===== src/rtl/sandbox_pkg.sv =====
// Shared opcodes, status bit positions and state encodings for the sandbox processor.
package sandbox_pkg;

  localparam int unsigned MAX_CH = 16;
  localparam int unsigned CNT_W  = 32;

  typedef enum logic [1:0] {
    OP_QUERY     = 2'b00,
    OP_START     = 2'b01,
    OP_CLEAR     = 2'b10,
    OP_QUERY_ALL = 2'b11
  } opcode_e;

  localparam int unsigned ST_OK      = 0;
  localparam int unsigned ST_SUCCESS = 1;
  localparam int unsigned ST_BUSY    = 2;
  localparam int unsigned ST_BAD_CH  = 3;

  typedef enum logic [2:0] {
    HS_IDLE    = 3'd0,
    HS_TX      = 3'd1,
    HS_HOLD    = 3'd2,
    HS_ACK     = 3'd3,
    HS_RELEASE = 3'd4
  } hs_state_e;

  typedef enum logic [2:0] {
    IND_WAIT  = 3'd0,
    IND_ARMED = 3'd1,
    IND_HI0   = 3'd2,
    IND_ON    = 3'd3,
    IND_HI1   = 3'd4
  } ind_state_e;

endpackage


===== src/rtl/sandbox_indicator.sv =====
// Reception LED: armed by a command, lit on the next slowClock fall, cleared on the one after.
module sandbox_indicator
  import sandbox_pkg::*;
(
  input  logic masterClock,
  input  logic reset,
  input  logic slowClock,
  input  logic trigger,
  output logic rxIndicator
);

  ind_state_e state_q, state_d;
  logic       rx_q, rx_d;

  // Falls are found by walking through a "seen high" state before each low.
  always_comb begin
    state_d = state_q;
    case (state_q)
      IND_WAIT:  if (trigger)    state_d = IND_ARMED;
      IND_ARMED: if (slowClock)  state_d = IND_HI0;
      IND_HI0:   if (!slowClock) state_d = IND_ON;
      IND_ON:    if (slowClock)  state_d = IND_HI1;
      IND_HI1:   if (!slowClock) state_d = IND_WAIT;
      default:                   state_d = IND_WAIT;
    endcase
    rx_d = (state_d == IND_ON) || (state_d == IND_HI1);
  end

  // Indicator state and registered LED output.
  always_ff @(posedge masterClock) begin
    if (reset) begin
      state_q <= IND_WAIT;
      rx_q    <= 1'b0;
    end else begin
      state_q <= state_d;
      rx_q    <= rx_d;
    end
  end

  assign rxIndicator = rx_q;

endmodule


===== src/rtl/sandbox_multi_process.sv =====
// Host-command processor dispatching START/QUERY/CLEAR/QUERY_ALL to NUM_CH trial engines.
module sandbox_multi_process
  import sandbox_pkg::*;
#(
  parameter int NUM_CH = 4,
  parameter int ADDR_W = 32
) (
  input  logic                     masterClock,
  input  logic                     reset,
  input  logic                     slowClock,
  input  logic                     dataReceived,
  input  logic [7:0]               control,
  input  logic [31:0]              inputData,
  output logic                     clearDR,
  output logic                     transmitData,
  output logic [7:0]               status,
  output logic [31:0]              outputData,
  output logic                     rxIndicator,
  output logic [NUM_CH-1:0]        chDoRun,
  output logic [NUM_CH-1:0]        chClear,
  input  logic [NUM_CH-1:0]        chIsRunning,
  input  logic [NUM_CH-1:0]        chDidRun,
  input  logic [NUM_CH-1:0]        chSuccess,
  input  logic [NUM_CH*ADDR_W-1:0] chAddress
);

  hs_state_e   state_q, state_d;
  logic [7:0]  status_q, status_d;
  logic [31:0] data_q, data_d;
  logic        tx_q, tx_d;
  logic        clr_dr_q, clr_dr_d;
  logic [NUM_CH-1:0] do_run_q, do_run_d;
  logic [NUM_CH-1:0] ch_clear_q, ch_clear_d;
  logic        accept;

  // Channel inputs padded to MAX_CH so a 4-bit index is always in range.
  logic [MAX_CH-1:0]       run_pad, did_pad, succ_pad;
  logic [MAX_CH*CNT_W-1:0] addr_pad, cyc_pad;

  opcode_e     op;
  logic [3:0]  ch;
  logic        ch_ok;
  logic        sel_run, sel_did, sel_succ;
  logic [31:0] sel_addr, sel_cyc;

  logic [7:0]        resp_status;
  logic [31:0]       resp_data;
  logic [MAX_CH-1:0] run_onehot, clr_onehot;

  logic unused_inputs;
  assign unused_inputs = ^{inputData, control[5:4]};

  assign run_pad  = MAX_CH'(chIsRunning);
  assign did_pad  = MAX_CH'(chDidRun);
  assign succ_pad = MAX_CH'(chSuccess & chDidRun);

  assign op       = opcode_e'(control[7:6]);
  assign ch       = control[3:0];
  assign ch_ok    = (32'(ch) < NUM_CH);
  assign sel_run  = run_pad[ch];
  assign sel_did  = did_pad[ch];
  assign sel_succ = succ_pad[ch];
  assign sel_addr = addr_pad[{ch, 5'd0} +: CNT_W];
  assign sel_cyc  = cyc_pad[{ch, 5'd0} +: CNT_W];

  // Per-channel run-time counters; padding slots read as zero.
  for (genvar c = 0; c < MAX_CH; c++) begin : g_ch
    if (c < NUM_CH) begin : g_live
      logic [CNT_W-1:0] cnt_q, cnt_d;

      // Clear wins over increment; increment saturates at all-ones.
      always_comb begin
        cnt_d = cnt_q;
        if (do_run_q[c] || ch_clear_q[c]) begin
          cnt_d = '0;
        end else if (chIsRunning[c] && (cnt_q != '1)) begin
          cnt_d = cnt_q + 1'b1;
        end
      end

      // Counter register.
      always_ff @(posedge masterClock) begin
        if (reset) begin
          cnt_q <= '0;
        end else begin
          cnt_q <= cnt_d;
        end
      end

      assign cyc_pad[c*CNT_W +: CNT_W]  = cnt_q;
      assign addr_pad[c*CNT_W +: CNT_W] = CNT_W'(chAddress[c*ADDR_W +: ADDR_W]);
    end else begin : g_pad
      assign cyc_pad[c*CNT_W +: CNT_W]  = '0;
      assign addr_pad[c*CNT_W +: CNT_W] = '0;
    end
  end

  // Response and pulse selection for the command currently on control.
  always_comb begin
    resp_status = {ch, 4'b0000};
    resp_data   = '0;
    run_onehot  = '0;
    clr_onehot  = '0;
    if (op == OP_QUERY_ALL) begin
      resp_status[ST_OK] = 1'b1;
      resp_data          = {succ_pad, did_pad};
    end else if (!ch_ok) begin
      resp_status[ST_BAD_CH] = 1'b1;
    end else begin
      case (op)
        OP_START: begin
          if (sel_run) begin
            resp_status[ST_BUSY] = 1'b1;
          end else if (sel_did) begin
            resp_status[ST_SUCCESS] = 1'b1;
          end else begin
            resp_status[ST_OK] = 1'b1;
            run_onehot[ch]     = 1'b1;
          end
        end
        OP_CLEAR: begin
          if (sel_run) begin
            resp_status[ST_BUSY] = 1'b1;
          end else begin
            resp_status[ST_OK] = 1'b1;
            clr_onehot[ch]     = 1'b1;
          end
        end
        OP_QUERY: begin
          resp_status[ST_OK]      = sel_did;
          resp_status[ST_SUCCESS] = sel_succ;
          resp_status[ST_BUSY]    = sel_run;
          if (sel_did) begin
            resp_data = sel_succ ? sel_cyc : sel_addr;
          end
        end
        default: ;
      endcase
    end
  end

  // Handshake sequencing: capture at IDLE exit, then TX/HOLD/ACK/RELEASE.
  always_comb begin
    state_d    = state_q;
    status_d   = status_q;
    data_d     = data_q;
    tx_d       = tx_q;
    clr_dr_d   = clr_dr_q;
    do_run_d   = '0;
    ch_clear_d = '0;
    accept     = 1'b0;
    case (state_q)
      HS_IDLE: begin
        if (dataReceived) begin
          accept     = 1'b1;
          state_d    = HS_TX;
          status_d   = resp_status;
          data_d     = resp_data;
          do_run_d   = run_onehot[NUM_CH-1:0];
          ch_clear_d = clr_onehot[NUM_CH-1:0];
        end
      end
      HS_TX: begin
        tx_d    = 1'b1;
        state_d = HS_HOLD;
      end
      HS_HOLD: state_d = HS_ACK;
      HS_ACK: begin
        clr_dr_d = 1'b1;
        state_d  = HS_RELEASE;
      end
      HS_RELEASE: begin
        if (!dataReceived) begin
          tx_d     = 1'b0;
          clr_dr_d = 1'b0;
          state_d  = HS_IDLE;
        end
      end
      default: begin
        tx_d     = 1'b0;
        clr_dr_d = 1'b0;
        state_d  = HS_IDLE;
      end
    endcase
  end

  // Handshake state and registered outputs.
  always_ff @(posedge masterClock) begin
    if (reset) begin
      state_q    <= HS_IDLE;
      status_q   <= '0;
      data_q     <= '0;
      tx_q       <= 1'b0;
      clr_dr_q   <= 1'b0;
      do_run_q   <= '0;
      ch_clear_q <= '0;
    end else begin
      state_q    <= state_d;
      status_q   <= status_d;
      data_q     <= data_d;
      tx_q       <= tx_d;
      clr_dr_q   <= clr_dr_d;
      do_run_q   <= do_run_d;
      ch_clear_q <= ch_clear_d;
    end
  end

  sandbox_indicator u_indicator (
    .masterClock (masterClock),
    .reset       (reset),
    .slowClock   (slowClock),
    .trigger     (accept),
    .rxIndicator (rxIndicator)
  );

  assign status       = status_q;
  assign outputData   = data_q;
  assign transmitData = tx_q;
  assign clearDR      = clr_dr_q;
  assign chDoRun      = do_run_q;
  assign chClear      = ch_clear_q;

endmodule


===== config.mk =====
export PLATFORM = asap7
export DESIGN_NAME = sandbox_multi_process
export DESIGN_NICKNAME = d
export VERILOG_FILES = /design/src/rtl/sandbox_pkg.sv /design/src/rtl/sandbox_indicator.sv /design/src/rtl/sandbox_multi_process.sv
export SDC_FILE = /design/constraint.sdc
export NUM_CORES = 1
export LEC_CHECK = 0
export ABC_AREA = 1
export BUFFER_PORTS_ARGS = -buffer_cell BUFx2_ASAP7_75t_R
export CORE_ASPECT_RATIO = 1.25
export CORE_MARGIN = 0.5
export CORE_UTILIZATION = 51
export CORNER = BC
export CTS_CLUSTER_DIAMETER = 50
export DETAILED_ROUTE_END_ITERATION = 8
export GPL_TIMING_DRIVEN = 0
export PLACE_DENSITY_LB_ADDON = 0.25
export SLEW_MARGIN = 20
export SYNTH_ARGS = -nofsm -noshare
export SYNTH_HDL_FRONTEND = slang
export SYNTH_SLANG_ARGS = --single-unit

===== constraint.sdc =====
# times in ps, capacitances in fF
create_clock -name masterClock -period 540 [get_ports masterClock]
set_clock_uncertainty 5 [all_clocks]
set_input_delay 108 -clock masterClock [delete_from_list [all_inputs] [get_ports masterClock]]
set_output_delay 108 -clock masterClock [all_outputs]
set_load 5 [all_outputs]

===== asap7_excerpts/config.mk =====
# Some lines of asap7/config.mk
# A value set with ?= is a default, which the design's own settings replace.
export DONT_USE_CELLS          = *x1p*_ASAP7* *xp*_ASAP7*
export DONT_USE_CELLS          += SDF* ICG*
export IO_PLACER_H             ?= M4
export IO_PLACER_V             ?= M5
export PLACE_DENSITY ?= 0.60
export MIN_ROUTING_LAYER       ?= M2
export MIN_CLK_ROUTING_LAYER   ?= M4
export MAX_ROUTING_LAYER       ?= M7

===== asap7_excerpts/tech.lef =====
# Some lines of asap7/lef/asap7_tech_1x_201209.lef
LAYER M2
  TYPE ROUTING ;
  DIRECTION HORIZONTAL ;
  WIDTH 0.018 ;
  PITCH 0.045 0.036 ;
END M2
LAYER M3
  TYPE ROUTING ;
  DIRECTION VERTICAL ;
  PITCH 0.036 ;
  WIDTH 0.018 ;
END M3
LAYER M4
  TYPE ROUTING ;
  DIRECTION HORIZONTAL ;
  PITCH 0.048 ;
  WIDTH 0.024 ;
END M4
LAYER M5
  TYPE ROUTING ;
  DIRECTION VERTICAL ;
  PITCH 0.048 ;
  WIDTH 0.024 ;
END M5
LAYER M6
  TYPE ROUTING ;
  DIRECTION HORIZONTAL ;
  PITCH 0.064 ;
  WIDTH 0.032 ;
END M6
LAYER M7
  TYPE ROUTING ;
  DIRECTION VERTICAL ;
  PITCH 0.064 ;
  WIDTH 0.032 ;
  TYPE ROUTING ;
  DIRECTION VERTICAL ;
END M7
# Some lines of asap7/lef/asap7sc7p5t_28_R_1x_220121a.lef
SITE asap7sc7p5t
  CLASS CORE ;
  SIZE 0.054 BY 0.270 ;
END asap7sc7p5t

===== asap7_excerpts/setRC.tcl =====
# Some lines of asap7/setRC.tcl
# kohm/um and fF/um, for estimates until the routed wires are extracted.
set_layer_rc -layer M2 -resistance 4.62311E-02 -capacitance 1.84542E-01
set_layer_rc -layer M3 -resistance 3.63251E-02 -capacitance 1.53955E-01
set_layer_rc -layer M4 -resistance 2.03083E-02 -capacitance 1.89434E-01
set_layer_rc -layer M5 -resistance 1.93005E-02 -capacitance 1.71593E-01
set_layer_rc -layer M6 -resistance 1.18619E-02 -capacitance 1.76146E-01
set_layer_rc -layer M7 -resistance 1.25311E-02 -capacitance 1.47030E-01
set_wire_rc -signal -resistance 3.23151E-02 -capacitance 1.73323E-01
set_wire_rc -clock -resistance 5.13971E-02 -capacitance 1.44549E-01

===== asap7_excerpts/cells.lib =====
/* Excerpt of the cell library that the flow read, with its values unchanged. It holds, for a
   selection of cell families, the type with the most instances after synthesis of the first run.
   Some cells of the worst setup path after layout of the first run are included. Some of that
   path's arcs have their delay table, with only the index points near the path's slews and loads.
   Further tables are examples, with their first few index points only. All files have the units and
   conditions of the first. Other cells, attributes and tables are omitted. */
/* asap7/lib/NLDM/asap7sc7p5t_AO_RVT_FF_nldm_211120.lib.gz */
library (asap7sc7p5t_AO_RVT_FF_nldm_211120) {
  delay_model : table_lookup;
  capacitive_load_unit (1,ff);
  leakage_power_unit : "1pW";
  time_unit : "1ps";
  voltage_unit : "1V";
  input_threshold_pct_fall : 50;
  input_threshold_pct_rise : 50;
  nom_temperature : 0;
  nom_voltage : 0.77;
  output_threshold_pct_fall : 50;
  output_threshold_pct_rise : 50;
  slew_lower_threshold_pct_fall : 10;
  slew_lower_threshold_pct_rise : 10;
  slew_upper_threshold_pct_fall : 90;
  slew_upper_threshold_pct_rise : 90;
  operating_conditions (PVT_0P77V_0C) {
    process : 1;
    temperature : 0;
    voltage : 0.77;
  }
  cell (AOI21x1_ASAP7_75t_R) {
    area : 0.11664;
    leakage_power () {
      value : 80.7926;
    }
    pin (Y) {
      direction : output;
      function : "(!A1 * !B) + (!A2 * !B)";
    }
    pin (A1) {
      direction : input;
      capacitance : 1.23979;
    }
    pin (A2) {
      direction : input;
      capacitance : 1.08977;
    }
    pin (B) {
      direction : input;
      capacitance : 1.24162;
    }
  }
}
/* asap7/lib/NLDM/asap7sc7p5t_INVBUF_RVT_FF_nldm_220122.lib.gz */
library (asap7sc7p5t_INVBUF_RVT_FF_nldm_211120) {
  lu_table_template (delay_template_7x7_x1) {
    variable_1 : input_net_transition;
    variable_2 : total_output_net_capacitance;
  }
  cell (BUFx3_ASAP7_75t_R) {
    area : 0.08748;
    pin (Y) {
      direction : output;
      function : "A";
      timing () {
        related_pin : "A";
        timing_sense : positive_unate;
        timing_type : combinational;
        cell_fall (delay_template_7x7_x1) {
          index_1 ("5, 10, 20, 40");
          index_2 ("11.52, 23.04");
          values ( \
            "21.2998, 30.376", \
            "22.91, 31.9999", \
            "26.0084, 35.091", \
            "30.9357, 40.0614" \
          );
        }
      }
    }
    pin (A) {
      direction : input;
      capacitance : 0.693513;
    }
  }
  cell (INVx1_ASAP7_75t_R) {
    area : 0.04374;
    leakage_power () {
      value : 32.6162;
    }
    pin (Y) {
      direction : output;
      function : "!A";
    }
    pin (A) {
      direction : input;
      capacitance : 0.683716;
    }
  }
}
/* asap7/lib/NLDM/asap7sc7p5t_SIMPLE_RVT_FF_nldm_211120.lib.gz */
library (asap7sc7p5t_SIMPLE_RVT_FF_nldm_250407) {
  lu_table_template (delay_template_7x7) {
    variable_1 : input_net_transition;
    variable_2 : total_output_net_capacitance;
  }
  cell (AND3x1_ASAP7_75t_R) {
    area : 0.08748;
    pin (Y) {
      direction : output;
      function : "(A * B * C)";
      timing () {
        related_pin : "A";
        timing_sense : positive_unate;
        timing_type : combinational;
        cell_rise (delay_template_7x7) {
          index_1 ("40, 80");
          index_2 ("0.72, 1.44");
          values ( \
            "23.2598, 25.891", \
            "28.0943, 30.7526" \
          );
        }
      }
    }
    pin (A) {
      direction : input;
      capacitance : 0.653322;
    }
    pin (B) {
      direction : input;
      capacitance : 0.612447;
    }
    pin (C) {
      direction : input;
      capacitance : 0.645417;
    }
  }
  cell (NAND2x1_ASAP7_75t_R) {
    area : 0.08748;
    cell_leakage_power : 73.0228;
    leakage_power () {
      value : 73.0228;
    }
    pin (Y) {
      direction : output;
      function : "(!A) + (!B)";
      timing () {
        related_pin : "B";
        timing_sense : negative_unate;
        timing_type : combinational;
        cell_rise (delay_template_7x7) {
          index_1 ("10, 20, 40");
          index_2 ("2.88, 5.76, 11.52");
          values ( \
            "13.8902, 21.6295, 36.8554", \
            "17.2648, 25.0184, 40.2995", \
            "22.7989, 31.8865, 47.2529" \
          );
        }
      }
    }
    pin (A) {
      direction : input;
      capacitance : 1.07898;
    }
    pin (B) {
      direction : input;
      capacitance : 1.08055;
    }
  }
  cell (NOR2x1_ASAP7_75t_R) {
    area : 0.08748;
    cell_leakage_power : 45.8729;
    leakage_power () {
      value : 45.8729;
    }
    pin (Y) {
      direction : output;
      function : "(!A * !B)";
      timing () {
        related_pin : "B";
        timing_sense : negative_unate;
        timing_type : combinational;
        cell_rise (delay_template_7x7) {
          index_1 ("10, 20, 40");
          index_2 ("0.72, 1.44, 2.88, 5.76, 11.52");
          values ( \
            "7.35075, 9.4301, 13.2457, 20.7021, 35.4657", \
            "9.11875, 11.9025, 16.3684, 23.8618, 38.6546", \
            "11.4874, 15.1058, 20.9371, 30.0901, 45.1159" \
          );
        }
      }
    }
    pin (A) {
      direction : input;
      capacitance : 1.08944;
    }
    pin (B) {
      direction : input;
      capacitance : 1.10419;
    }
  }
}
/* asap7/lib/NLDM/asap7sc7p5t_SEQ_RVT_FF_nldm_220123.lib */
library (asap7sc7p5t_SEQ_RVT_FF_nldm_220123) {
  power_lut_template (passive_power_template_7x1) {
    variable_1 : input_transition_time;
  }
  cell (DFFHQNx1_ASAP7_75t_R) {
    area : 0.2916;
    leakage_power () {
      value : 150.698;
    }
    pin (QN) {
      direction : output;
      function : "IQN";
    }
    pin (CLK) {
      direction : input;
      capacitance : 0.52201;
      internal_power () {
        when : "(!D * !QN)";
        fall_power (passive_power_template_7x1) {
          index_1 ("5, 10");
          values ( \
            "0.729938, 0.724046" \
          );
        }
      }
    }
    pin (D) {
      direction : input;
      capacitance : 0.62135;
    }
    ff (IQN,IQNN) {
      clocked_on : "CLK";
      next_state : "!D";
    }
  }
}

======== Word level (Yosys, flattened, before mapping) ========
Cells that the tools add are included.
operators by class
  add/sub/neg operators ................... 4
  $lt $le $gt $ge ......................... 3
  eq/ne operators ......................... 19
  shifts and indexed selects .............. 2
  muxes and demuxes ....................... 39
  bitwise operators ....................... 8
  reductions and logical operators ........ 26
operators with widths
  operator                                             number
  variable part select 512 x 10 -> 32 bit              2
  2-to-1 mux 32 bit                                    5
  adder 32 x 1 -> 32 bit, second input constant        4
  inequality test 32 bit, second input constant        4
  case mux 3 bit (5 select lines)                      2
  2-to-1 mux 3 bit                                     9
  equality test 3 x 2 -> 1 bit, second input constant  5
  2-to-1 mux 1 bit                                     13
  binary-select mux 1 bit (select 4 bit)               3
  OR reduction 2 bit                                   5
  equality test 3 bit, second input constant           3
  case mux 1 bit (3 select lines)                      3
  AND reduction 2 bit                                  4
  OR reduction 8 bit                                   1
  NOT 1 bit                                            7
  OR reduction 7 bit                                   1
  equality test 3 x 1 -> 1 bit, second input constant  2
  logical NOT 3 bit                                    2
  OR reduction 3 bit                                   2
  logical AND 1 bit                                    5
  logical OR 1 bit                                     5
  < comparator 4 x 5 -> 1 bit, second input constant   1
  bitwise AND 4 bit                                    1
  demux 1 bit (select 4 bit)                           1
  8 further kinds                                      11
storage, ports and cells
  register bits after elaboration ......... 185
  input bits .............................. 184
  logic and storage cells ................. 114

======== Depth between registers and ports, before layout ========
Gate-level depths: netlist of the first run.
  depth after elaboration ................. 8
  mapped depth ............................ 11

======== Cells and area by module ========
A second synthesis of the first run with hierarchy kept.
second synthesis, totals
  cell total of the unflattened synthesis .. 1,765
  area, all modules ....................... 205.184 µm²
modules (own cells, without submodules)
  module                 times used  cells each  area each (µm²)  seq. area each (µm²)
  sandbox_multi_process  1           1,743       202.370          52.780
  sandbox_indicator      1           22          2.814            1.166

======== Worst setup path before layout of the first run ========
OpenSTA, ideal clock, no wires.
  path kind ............................... input to register
  from .................................... input control[0]
  to ...................................... register data_q[1] (netlist: outputData[1])
  arrival ................................. 274.5 ps
  required time ........................... 520.7 ps
  slack ................................... 246.1 ps
  cell stages on the path ................. 11
  cells stage by stage .................... BUFx2 > INVx2 > NOR2x1 > AND2x2 > NOR2x1 > NAND2x1 > NAND2x2 > BUFx3 > NOR2x1 > OAI21x1 > AOI21x1
between the ends
  longest elaborated chain between the ends .. 7
ends and longest elaborated chain
  item                                                                                             line                          source
  start: declaration                                                                               sandbox_multi_process.sv:12   input logic [7:0] control,
  parallel branches: the longest is 5 deep, another holds variable part select 512 x 10 -> 32 bit  --
  2-to-1 mux 32 bit *                                                                              sandbox_multi_process.sv:107  end else if (!ch_ok) begin
  2-to-1 mux 32 bit *                                                                              sandbox_multi_process.sv:104  if (op == OP_QUERY_ALL) begin
  end signal: assignment                                                                           sandbox_multi_process.sv:200  data_q <= data_d;
  end: declaration                                                                                 sandbox_multi_process.sv:29   logic [31:0] data_q, data_d;
Every way passes the cells marked *. The select of a mux whose other input is x is not followed.
A chain may end at the register's enable or synchronous reset.

======== Worst setup path after layout of the first run ========
  from .................................... input control[1]
  to ...................................... register data_q[23] (netlist: outputData[23])
Same word-level chain as after synthesis.

======== Cells and area after synthesis of the first run, for the excerpt's cell types ========
instances and area
  cell type         number  area (µm²)
  NOR2x1            261     22.832
  NAND2x1           220     19.246
  INVx1             216     9.448
  DFFHQNx1          185     53.946
  AOI21x1           141     16.446
  AND3x1            63      5.511
  BUFx3             13      1.137
  other types (32)  572     70.203
  all cells         1,671   198.769

======== Cell delays on the worst setup path of the routed design of the first run ========
Loads are pin plus wire capacitance. Wire resistance can move a delay away from a plain table lookup.
launch
  path kind ............................... input to register
  input arrival ........................... 108.0 ps
arc by arc
  cell type  arc    edges       input wire delay (ps)  input transition (ps)  fanout  output load (fF)  arc delay (ps)  arrival at the output (ps)
  BUFx2      A->Y   fall->fall  0.0                    0.1                    2       2.19              12.8            120.9
  BUFx3      A->Y   fall->fall  0.2                    9.0                    10      11.90             21.7            142.8
  NOR2x1     B->Y   fall->rise  0.9                    24.9                   9       11.30             38.5            182.2
  AND3x1     A->Y   rise->rise  0.7                    73.0                   1       1.07              28.5            211.4
  NOR2x1     A->Y   rise->fall  0.0                    12.2                   1       1.15              10.1            221.5
  NAND2x1    B->Y   fall->rise  0.1                    11.0                   6       7.06              24.9            246.5
  NAND2x2    B->Y   rise->fall  0.8                    48.5                   6       6.70              19.1            266.4
  BUFx3      A->Y   fall->fall  1.8                    28.8                   10      11.71             27.5            295.7
  NOR2x1     B->Y   fall->rise  1.6                    24.8                   1       2.37              15.5            312.8
  OAI21x1    A1->Y  rise->fall  0.7                    21.5                   1       1.20              8.9             322.5
  AOI21x1    A2->Y  fall->rise  0.1                    17.7                   1       0.81              10.4            333.0
at the end point
  arrival ................................. 333.1 ps
  required time ........................... 578.1 ps
  slack ................................... 245.0 ps

==> results.toml, run 1 <==
[logic_synthesis]
syn-cell-area_um2 = 199
synth.avg_cell_area_um2 = 0.119
yosysWarningCount = 1
syn-num-nets = 1855
yosysSeqAreaShare_pct = 27.1
syn_inst = 1671
synth.distinct_cells = 39
ys_seq_elements = 185

[power]
power_density_nw_per_um2 = 5880
leakagePower_nw = 133
ir_worst_vdd_uv = 3360

[clocking]
post_cts.repair.setup_buffers = 0
clockBufferDepth = 2
h-tree-depth = 4
cts_tree = "done"
ctsResizeCount = 0
cts_root_buffer = "BUFx8"
clk_pin_slew_worst_paths_ps = 12
cts.sinks = 185
postCtsHoldBufs = 0
cts_buffers = 17
insertion_delay_ps = 63

[final_layout]
fill_cells = 2109
layout-drive-gt1-share_pct = 24.1
multi_input_area_um2 = 129
stdcell_area_um2 = 226
nets = 2073
diodes = 0
area_growth_pct = 13.8
register_area_um2 = 53.9

[global_routing]
grt_max_degree = 18
grt_usage_pct = 14.6
grt_pass1_vias = 13900
grt_pass1_wl_um = 7730
grt-ovfl-total = 0

[worst_hold_path]
min_to = "g_ch[1].g_live.cnt_q[7]"
worstHoldPathType = "register to register"
holdPathStages = 1
min-delay-start = "g_ch[1].g_live.cnt_q[7]"

[timing]
setup_viol = 0
period_needed_ps = 295
drv_slew = 0
final_hold_viol_count = 0
worst_pin_slew_ps = 97.5
tns_ps = 0
post-route-period-util_pct = 54.6
fmax_ghz = 3.39
maxSlewHeadroom_pct = 69.5
rsz0062_at_grt = "false"

[placement]
hpwl_um = 4270
io_buffers = 199
dpl-instance-area_um2 = 218
globalplace.congestion = 0.622

[detailed_routing]
avgRoutedWirePerCell_um = 2.53
drt-m2-wl_um = 1710
drt-initial-drc-count = 207
dr.pass1.iters = 4
postRouteAntennaNets = 0
dr_wl_m4_um = 603
drcViolationCount = 0
vias = 15400
dr_wl_m3_um = 2820
via_per_inst = 7.48
wirelength_um = 5230

[setup_path]
crit_buf_inv = 3
crit_fanout = 10
arrival_ps = 333
reg2reg_from = "g_ch[0].g_live.cnt_q[0]"
r2r_cells = 10
critPathCaptureType = "register"
required_ps = 578
critPathTopFamily = "simple AND/OR/NAND/NOR gates"
path_cells = "BUFx2 > BUFx3 > NOR2x1 > AND3x1 > NOR2x1 > NAND2x1 > NAND2x2 > BUFx3 > NOR2x1 > OAI21x1 > AOI21x1"
reg2reg_to = "g_ch[0].g_live.cnt_q[5]"
crit_top_cell = "NOR2x1"
cpPeakStageDelay_ps = 38
cp_slowest_cell = "NOR2x1"
startpoint_type = "input port"
r2r_slack_ps = 269
critical_path_class = "input port to register"

[die]
dieArea_um2 = 430
fp.dieH_um = 23.1
die_w_um = 18.7
io-pin-count = 235
rows = 81
start_util_pct = 51.6
coreArea_um2 = 385

[run_status]
status = "finished, final reports clean"

[job]
maxCapViolCount = 0
==> layer usage <==
layer  up-vias  global-route usage (%)  share of wire (%)
M1        5946                       -                  -
M2        8399                    30.7                 33
M3         995                    33.7                 54
M4          81                    3.27                 12
M5           0                    2.51                1.8
M6           0                       0                  0
M7           -                       0                  0
==> sequential cells by signal, indices dropped and copies added, names as in the netlist <==
signal                   count
g_ch.g_live.cnt_q          128
outputData                  32
status                       8
chClear                      4
chDoRun                      4
state_q                      3
u_indicator.state_q          3
clearDR                      1
transmitData                 1
u_indicator.rxIndicator      1
==> cell families (layout without fill, tap and decap cells) <==
logic type / Yosys count / after routing / synth area share, %
xor gates and xnor gates: 33 / 33 / 2.66
AOI/OAI and AO/OA: 452 / 452 / 28.2
buffers and inverters: 301 / 531 / 8.14
and+or+nand+nor: 700 / 700 / 33.8
DFF: 185 / 185 / 27.1
==> layout make-up <==
type | count | share of cell area [%]
Multi-Input combinational cell | 1185 | 56.9
Sequential cell | 185 | 23.9
Timing Repair Buffer | 199 | 6.42
Inverter | 220 | 4.30
Buffer | 81 | 2.86
Clock buffer | 20 | 2.77
Tap cell | 162 | 2.09
Clock inverter | 11 | 0.819
==> worst max path at each step <==
stage                                 to  startpoint  depth (start not counted)  slack (ps)
after global placement    outputData[14]  control[1]                         11         193
final                     outputData[23]  control[1]                         11         245
after CTS                 outputData[14]  control[1]                         11         251
after global routing      outputData[21]  control[1]                         11         242
after detailed placement  outputData[18]  control[1]                         11         192
after floorplan            outputData[1]  control[0]                         11         246
==> synth_stat cells, drive strengths merged <==
cell / count / area (um^2)
AOI21: 141 / 16.4
AO221: 1 / 0.146
AO22: 34 / 4.46
OR2: 3 / 0.292
OR4: 12 / 1.22
DFFHQN: 185 / 53.9
OA21: 31 / 3.16
AND4: 11 / 1.15
NOR2: 277 / 25.2
AND5: 1 / 0.117
AOI22: 79 / 11.5
XOR2: 33 / 5.29
OR3: 5 / 0.481
OR5: 1 / 0.117
OA211: 3 / 0.350
INV: 220 / 9.72
AND2: 45 / 3.94
AO21: 42 / 3.69
OAI21: 77 / 8.98
BUF: 81 / 6.46
NOR3: 25 / 4.01
NAND2: 227 / 20.3
OA22: 1 / 0.146
NAND3: 30 / 4.94
AOI211: 33 / 5.77
AND3: 63 / 5.51
OAI22: 10 / 1.46
==> where the power goes <==
group / total (mW) / switching, mW / internal (mW)
clock: 0.601 / 0.249 / 0.352
combinational: 0.192 / 0.121 / 0.0710
sequential: 0.536 / 0.00766 / 0.528
total: 1.33 / 0.378 / 0.951
==> per-stage QoR <==
step	total power [mW]	worst slack, ps	hold WS [ps]	util [%]	std cells
after floorplan	0.688	246	30.2	-	1671
after detailed placement	0.743	192	31.2	56.6	2032
after CTS	1.33	251	31.5	58.7	2063
final	1.33	245	31.5	58.7	2063
after global placement	0.742	193	31.0	56.6	2032
after global routing	1.35	242	31.9	58.7	2063
==> layout by cell type (no fill, tap or decap), drive strengths merged <==
cell	count
BUF	300
NOR2	277
INV	228
NAND2	227
DFFHQN	185
AOI21	141
AOI22	79
OAI21	77
AND3	63
AND2	45
AO21	42
AO22	34
XOR2	33
AOI211	33
OA21	31
NAND3	30
NOR3	25
OR4	12
AND4	11
OAI22	10
OR3	5
OA211	3
OR2	3
CKINVDC	3
AO221	1
AND5	1
OR5	1
OA22	1
Power figures use the tool's default switching activity.
==> run 2, diff against run 1 <==
--- a/config.mk
+++ b/config.mk
@@ -5,7 +5,7 @@
 export SDC_FILE = /design/constraint.sdc
 export NUM_CORES = 1
 export LEC_CHECK = 0
-export ABC_AREA = 1
+export ABC_AREA = 0
 export BUFFER_PORTS_ARGS = -buffer_cell BUFx2_ASAP7_75t_R
 export CORE_ASPECT_RATIO = 1.25
 export CORE_MARGIN = 0.5
==> constraint.sdc (replaced) <==
# times in ps, capacitances in fF
create_clock -name masterClock -period 240 [get_ports masterClock]
set_clock_uncertainty 5 [all_clocks]
set_input_delay 48 -clock masterClock [delete_from_list [all_inputs] [get_ports masterClock]]
set_output_delay 48 -clock masterClock [all_outputs]
set_load 5 [all_outputs]
==> results.toml, run 2 <==
[timing]
setup_ws_ps = -3.37
maxSlewHeadroom_pct = 82.9
final_hold_viol_count = 0
tns_ps = -12.7
rsz0062_at_grt = "true"
worst_pin_slew_ps = 54.7
fmax_ghz = 4.11
period_needed_ps = 243
setup_viol = 7
drv_slew = 0
post-route-period-util_pct = 101
timing.hold.ws_ps = 4.03

[worst_hold_path]
worstHoldPathType = "input port to register"

[die]
fp.dieH_um = 21.3
die_w_um = 17.2
io-pin-count = 235
coreArea_um2 = 323
dieArea_um2 = 366
start_util_pct = 51.9
rows = 74

[power]
power_density_nw_per_um2 = 13800
leakagePower_nw = 139
ir_worst_vdd_uv = 11600
p_total_mw = 2.77

[placement]
hpwl_um = 3660
globalplace.congestion = 0.610
dp_cells = 1758
io_buffers = 197
dpl-instance-area_um2 = 186

[logic_synthesis]
syn_inst = 1413
synth.distinct_cells = 34
dominantRegCellSynth = "DFFHQNx1"
synth_most_common_cell = "DFFHQNx1"
synth.avg_cell_area_um2 = 0.118
synth_common_cells = "185 x DFFHQNx1, 179 x INVx1, 101 x OA211x2, 100 x AO21x1, 93 x BUFx2"
syn-cell-area_um2 = 167
yosysSeqAreaShare_pct = 32.2
yosys.area.top_type = "DFFHQNx1"
yosys-top-cells-area = "DFFHQNx1 32%, OA211x2 7.0%, OAI21x1 5.5%, AO21x1 5.2%, INVx1 4.7%"
ys_seq_elements = 185
yosysWarningCount = 1
synth_top_area_share_pct = 32.2
syn-num-nets = 1597
async_flop_share_pct = 0

[detailed_routing]
drt-m2-wl_um = 1580
dr_wl_m3_um = 2450
wirelength_um = 4710
dr_wl_m4_um = 496
avgRoutedWirePerCell_um = 2.51
dr.pass1.iters = 4
vias = 14700
via_per_inst = 7.84
drt-initial-drc-count = 338
drcViolationCount = 0
postRouteAntennaNets = 0

[final_layout]
layout-drive-gt1-share_pct = 45.1
area_growth_pct = 20.3
largest-register = "g_ch.g_live.cnt_q"
final_common_cell = "BUFx2"
nets = 1898
diodes = 0
stdcell_area_um2 = 201
final_cell_mix = "289 x BUFx2, 178 x INVx1, 170 x DFFHQNx1"
fill_cells = 1784
instances_no_fill = 1875
largest_reg_flops = 128

[run_status]
status = "finished, violations left"
violations = "negative setup slack"

[global_routing]
grt_pass1_wl_um = 7010
grt_pass1_vias = 13300
grt-ovfl-total = 0
grt_usage_pct = 15.2
grt_max_degree = 19

[clocking]
cts_buffers = 17
insertion_delay_ps = 66
cts.sinks = 185
clk_pin_slew_worst_paths_ps = 15
h-tree-depth = 4
clockBufferDepth = 2
cts_root_buffer = "BUFx4"
cts_tree = "done"

[setup_path]
startpoint_type = "register"
cpPeakStageDelay_ps = 47
required_ps = 294
path_cells = "OR3x1 > OR4x2 > OR4x1 > BUFx6f > OAI21x1 > BUFx6f > OAI21x1 > OA211x2"
crit_fanout = 5
cp_slowest_cell = "DFFHQNx2"
arrival_ps = 297
critPathCaptureType = "register"
critical_path_class = "register to register"

[job]
maxCapViolCount = 0
==> run 2: layout make-up <==
| cell class | count | area [um^2] | share of cell area [%] |
|---|---|---|---|
| multi-input combinational | 948 | 98.1 | 48.7 |
| sequential | 185 | 54.2 | 26.9 |
| timing repair buffer | 286 | 22.2 | 11.0 |
| inverter | 179 | 7.84 | 3.89 |
| buffer | 97 | 7.52 | 3.74 |
| clock buffer | 21 | 4.80 | 2.38 |
| tap | 148 | 4.32 | 2.14 |
| clock inverter | 11 | 2.55 | 1.27 |
==> run 2: worst paths after layout <==
path                            startpoint  slack [ps]                  endpoint  cells after the start
setup / recovery  g_ch[0].g_live.cnt_q[18]          -3   g_ch[0].g_live.cnt_q[4]                      8
hold / removal                dataReceived           4                state_q[0]                      3
setup reg to reg  g_ch[0].g_live.cnt_q[18]          -3   g_ch[0].g_live.cnt_q[4]                      8
hold reg to reg   g_ch[0].g_live.cnt_q[12]          34  g_ch[0].g_live.cnt_q[12]                      1
==> run 2: what timing repair did <==
| item | CTS | global route |
|---|---|---|
| pin swaps | 26 | 38 |
| gates cloned | 1 | 1 |
| endpoints found under the hold margin | 7 | 1 |
| hold buffers | 4 | 1 |
| endpoints found under the setup margin | 51 | 37 |
| setup buffers | 47 | 35 |
| gates resized for setup | 18 | 12 |
==> run 2: per-stage QoR <==
stage / setup slack (ps) / utilization (%)
after floorplan: -17.0 / -
after global placement: -31.8 / 57.8
after detailed placement: -31.8 / 57.8
after CTS: -6.73 / 61.5
after global routing: -3.16 / 62.4
final: -3.37 / 62.4
==> run 2: cell families (layout without fill, tap and decap cells) <==
| logic type | Yosys count | in the layout | synth area share [%] |
|---|---|---|---|
| AO/OA/AOI/OAI | 400 | 400 | 26.6 |
| XOR/XNOR | 34 | 34 | 3.26 |
| buffers and inverters | 280 | 594 | 9.30 |
| flip-flops | 185 | 185 | 32.2 |
| AND/OR/NAND/NOR | 514 | 514 | 28.6 |
==> run 2: critical path: cells and delay by family, from the launching register on <==
family | cells | cell delay (ps)
flops | 1 | 47
simple gates | 3 | 92
buf+inv | 2 | 37
compound gates | 3 | 52
==> run 2: layer usage <==
metal	GRT usage (%)	up-vias	share of wire, %
M7	0	-	0
M6	0	0	0
M5	3.91	0	3.9
M4	2.69	197	11
M3	33.2	1074	52
M2	33.5	7887	34
M1	-	5551	-
==> run 2: power by group <==
group / internal (mW) / leakage, nW / total [mW] / switching, mW
combinational: 0.208 / 102 / 0.442 / 0.234
sequential: 1.18 / 31.1 / 1.19 / 0.00834
clock: 0.613 / 5.76 / 1.14 / 0.527
total: 2.00 / 139 / 2.77 / 0.769
==> run 3, diff against run 2 <==
--- a/config.mk
+++ b/config.mk
@@ -8,9 +8,9 @@
 export ABC_AREA = 0
 export BUFFER_PORTS_ARGS = -buffer_cell BUFx2_ASAP7_75t_R
 export CORE_ASPECT_RATIO = 1.25
-export CORE_MARGIN = 0.5
 export CORE_UTILIZATION = 51
 export CORNER = BC
+export CTS_BUF_LIST = BUFx8_ASAP7_75t_R
 export CTS_CLUSTER_DIAMETER = 50
 export DETAILED_ROUTE_END_ITERATION = 8
 export GPL_TIMING_DRIVEN = 0
==> results.toml, run 3 (synthesis gave the netlist of run 2 again) <==
[global_routing]
grt_pass1_wl_um = 7020
grt_max_degree = 18
grt_pass1_vias = 13000
grt-ovfl-total = 0
grt_usage_pct = 13.9

[placement]
globalplace.congestion = 0.638
dpl-instance-area_um2 = 186
hpwl_um = 3750
place_ws_ps = -33.7
io_buffers = 197

[job]
maxCapViolCount = 0

[final_layout]
area_growth_pct = 19.1
fill_cells = 1839
nets = 1896
final_cell_mix = "286 x BUFx2, 179 x INVx1, 170 x DFFHQNx1"
final_common_cell = "BUFx2"
layout-drive-gt1-share_pct = 45.0
stdcell_area_um2 = 199
largest_reg_flops = 128
diodes = 0
largest-register = "g_ch.g_live.cnt_q"

[die]
coreArea_um2 = 323
rows = 74
dieArea_um2 = 405
io-pin-count = 235
die_w_um = 18.2
start_util_pct = 51.9
fp.dieH_um = 22.3

[detailed_routing]
drcViolationCount = 0
via_per_inst = 7.86
vias = 14700
postRouteAntennaNets = 0
wirelength_um = 4830
dr.pass1.iters = 4
drt-initial-drc-count = 324
avgRoutedWirePerCell_um = 2.58

[setup_path]
startpoint_type = "register"
crit_fanout = 5
required_ps = 283
critPathCaptureType = "register"
critical_path_class = "register to register"
arrival_ps = 287

[timing]
maxSlewHeadroom_pct = 82.0
drv_slew = 0
setup_viol = 5
final_hold_viol_count = 0
post-route-period-util_pct = 101
rsz0062_at_grt = "true"
tns_ps = -8.53
fmax_ghz = 4.11
worst_pin_slew_ps = 57.5
setup_ws_ps = -3.49
period_needed_ps = 243

[clocking]
insertion_delay_ps = 52
cts_tree = "done"
cts.sinks = 185
cts_root_buffer = "BUFx8"
clk_pin_slew_worst_paths_ps = 17
cts_buffers = 17
postCtsHoldBufs = 0
clockBufferDepth = 2
h-tree-depth = 4

[run_status]
violations = "negative setup slack"
status = "finished, violations left"

[power]
ir_worst_vdd_uv = 8110
leakagePower_nw = 137
p_total_mw = 2.52
power_density_nw_per_um2 = 12600

[worst_hold_path]
worstHoldPathType = "input port to register"
-- run 3: changes by cell type in the layout (fill, tap and decap cells not counted), moves of 2 or more --
| cell | delta |
|---|---|
| BUFx10 | -16 |
| BUFx2 | -3 |
| BUFx24 | -3 |
| BUFx8 | +18 |
| CKINVDCx5p33 | -2 |
| INVx3 | +2 |
| INVx4 | +2 |
-- run 3: where the power goes --
group / switching, mW / internal (mW)
clock: 0.494 / 0.383
combinational: 0.236 / 0.213
sequential: 0.00819 / 1.18
total: 0.738 / 1.78
-- run 3: final cells by class --
cell class	instances	area (um^2)	share of cell area (%)
Timing Repair Buffer	282	21.8	10.9
Inverter	179	7.84	3.93
Tap cell	148	4.32	2.16
Buffer	99	7.74	3.88
Clock buffer	18	3.15	1.58
Sequential cell	185	54.2	27.2
Clock inverter	14	2.23	1.12
Multi-Input combinational cell	948	98.2	49.2
-- run 3: routing by layer --
metal  wire length (um)  part of all wire [%]  up-vias  GRT usage (%)
M7                   12                  0.25        -          0.302
M6                    4                 0.083        4              0
M5                  208                   4.3        7           3.82
M4                  546                    11      203           3.54
M3                 2470                    51     1114           29.8
M2                 1580                    33     7841           29.8
M1                    -                     -     5546              -
-- run 3: worst max-delay path, cell delays in order (launching register included) --
cell and delay [ps]:
DFFHQNx2 49, OR4x1 32, OR3x1 27, OR4x1 32, BUFx6f 17, OAI21x1 20, BUFx3 22, OAI21x1 7
OA211x2 28
-- run 3: path summary, 6_finish.rpt --
check	start	end	slack (ps)	cells after the start
worst max-delay path	g_ch[0].g_live.cnt_q[5]	g_ch[0].g_live.cnt_q[7]	-3	8
worst min-delay path	dataReceived	state_q[0]	6	2
worst max register to register	g_ch[0].g_live.cnt_q[5]	g_ch[0].g_live.cnt_q[7]	-3	8
worst min register to register	g_ch[0].g_live.cnt_q[10]	g_ch[0].g_live.cnt_q[10]	34	1
-- run 3: repair_timing --
action | in CTS | in global routing
setup buffers | 42 | 41
pin swaps | 25 | 29
gates resized for setup | 16 | 12
setup endpoints to repair | 49 | 41
gates cloned | 1 | 1
-- run 3: metrics by stage --
step           hold slack (ps)  instances  util (%)
4_1_cts                   6.31       1833      60.7
3_3_place_gp              34.0       1758      57.8
3_5_place_dp              34.0       1758      57.8
2_1_floorplan             32.2       1413         -
5_1_grt                   5.75       1873      61.8
6_report                  6.09       1873      61.8
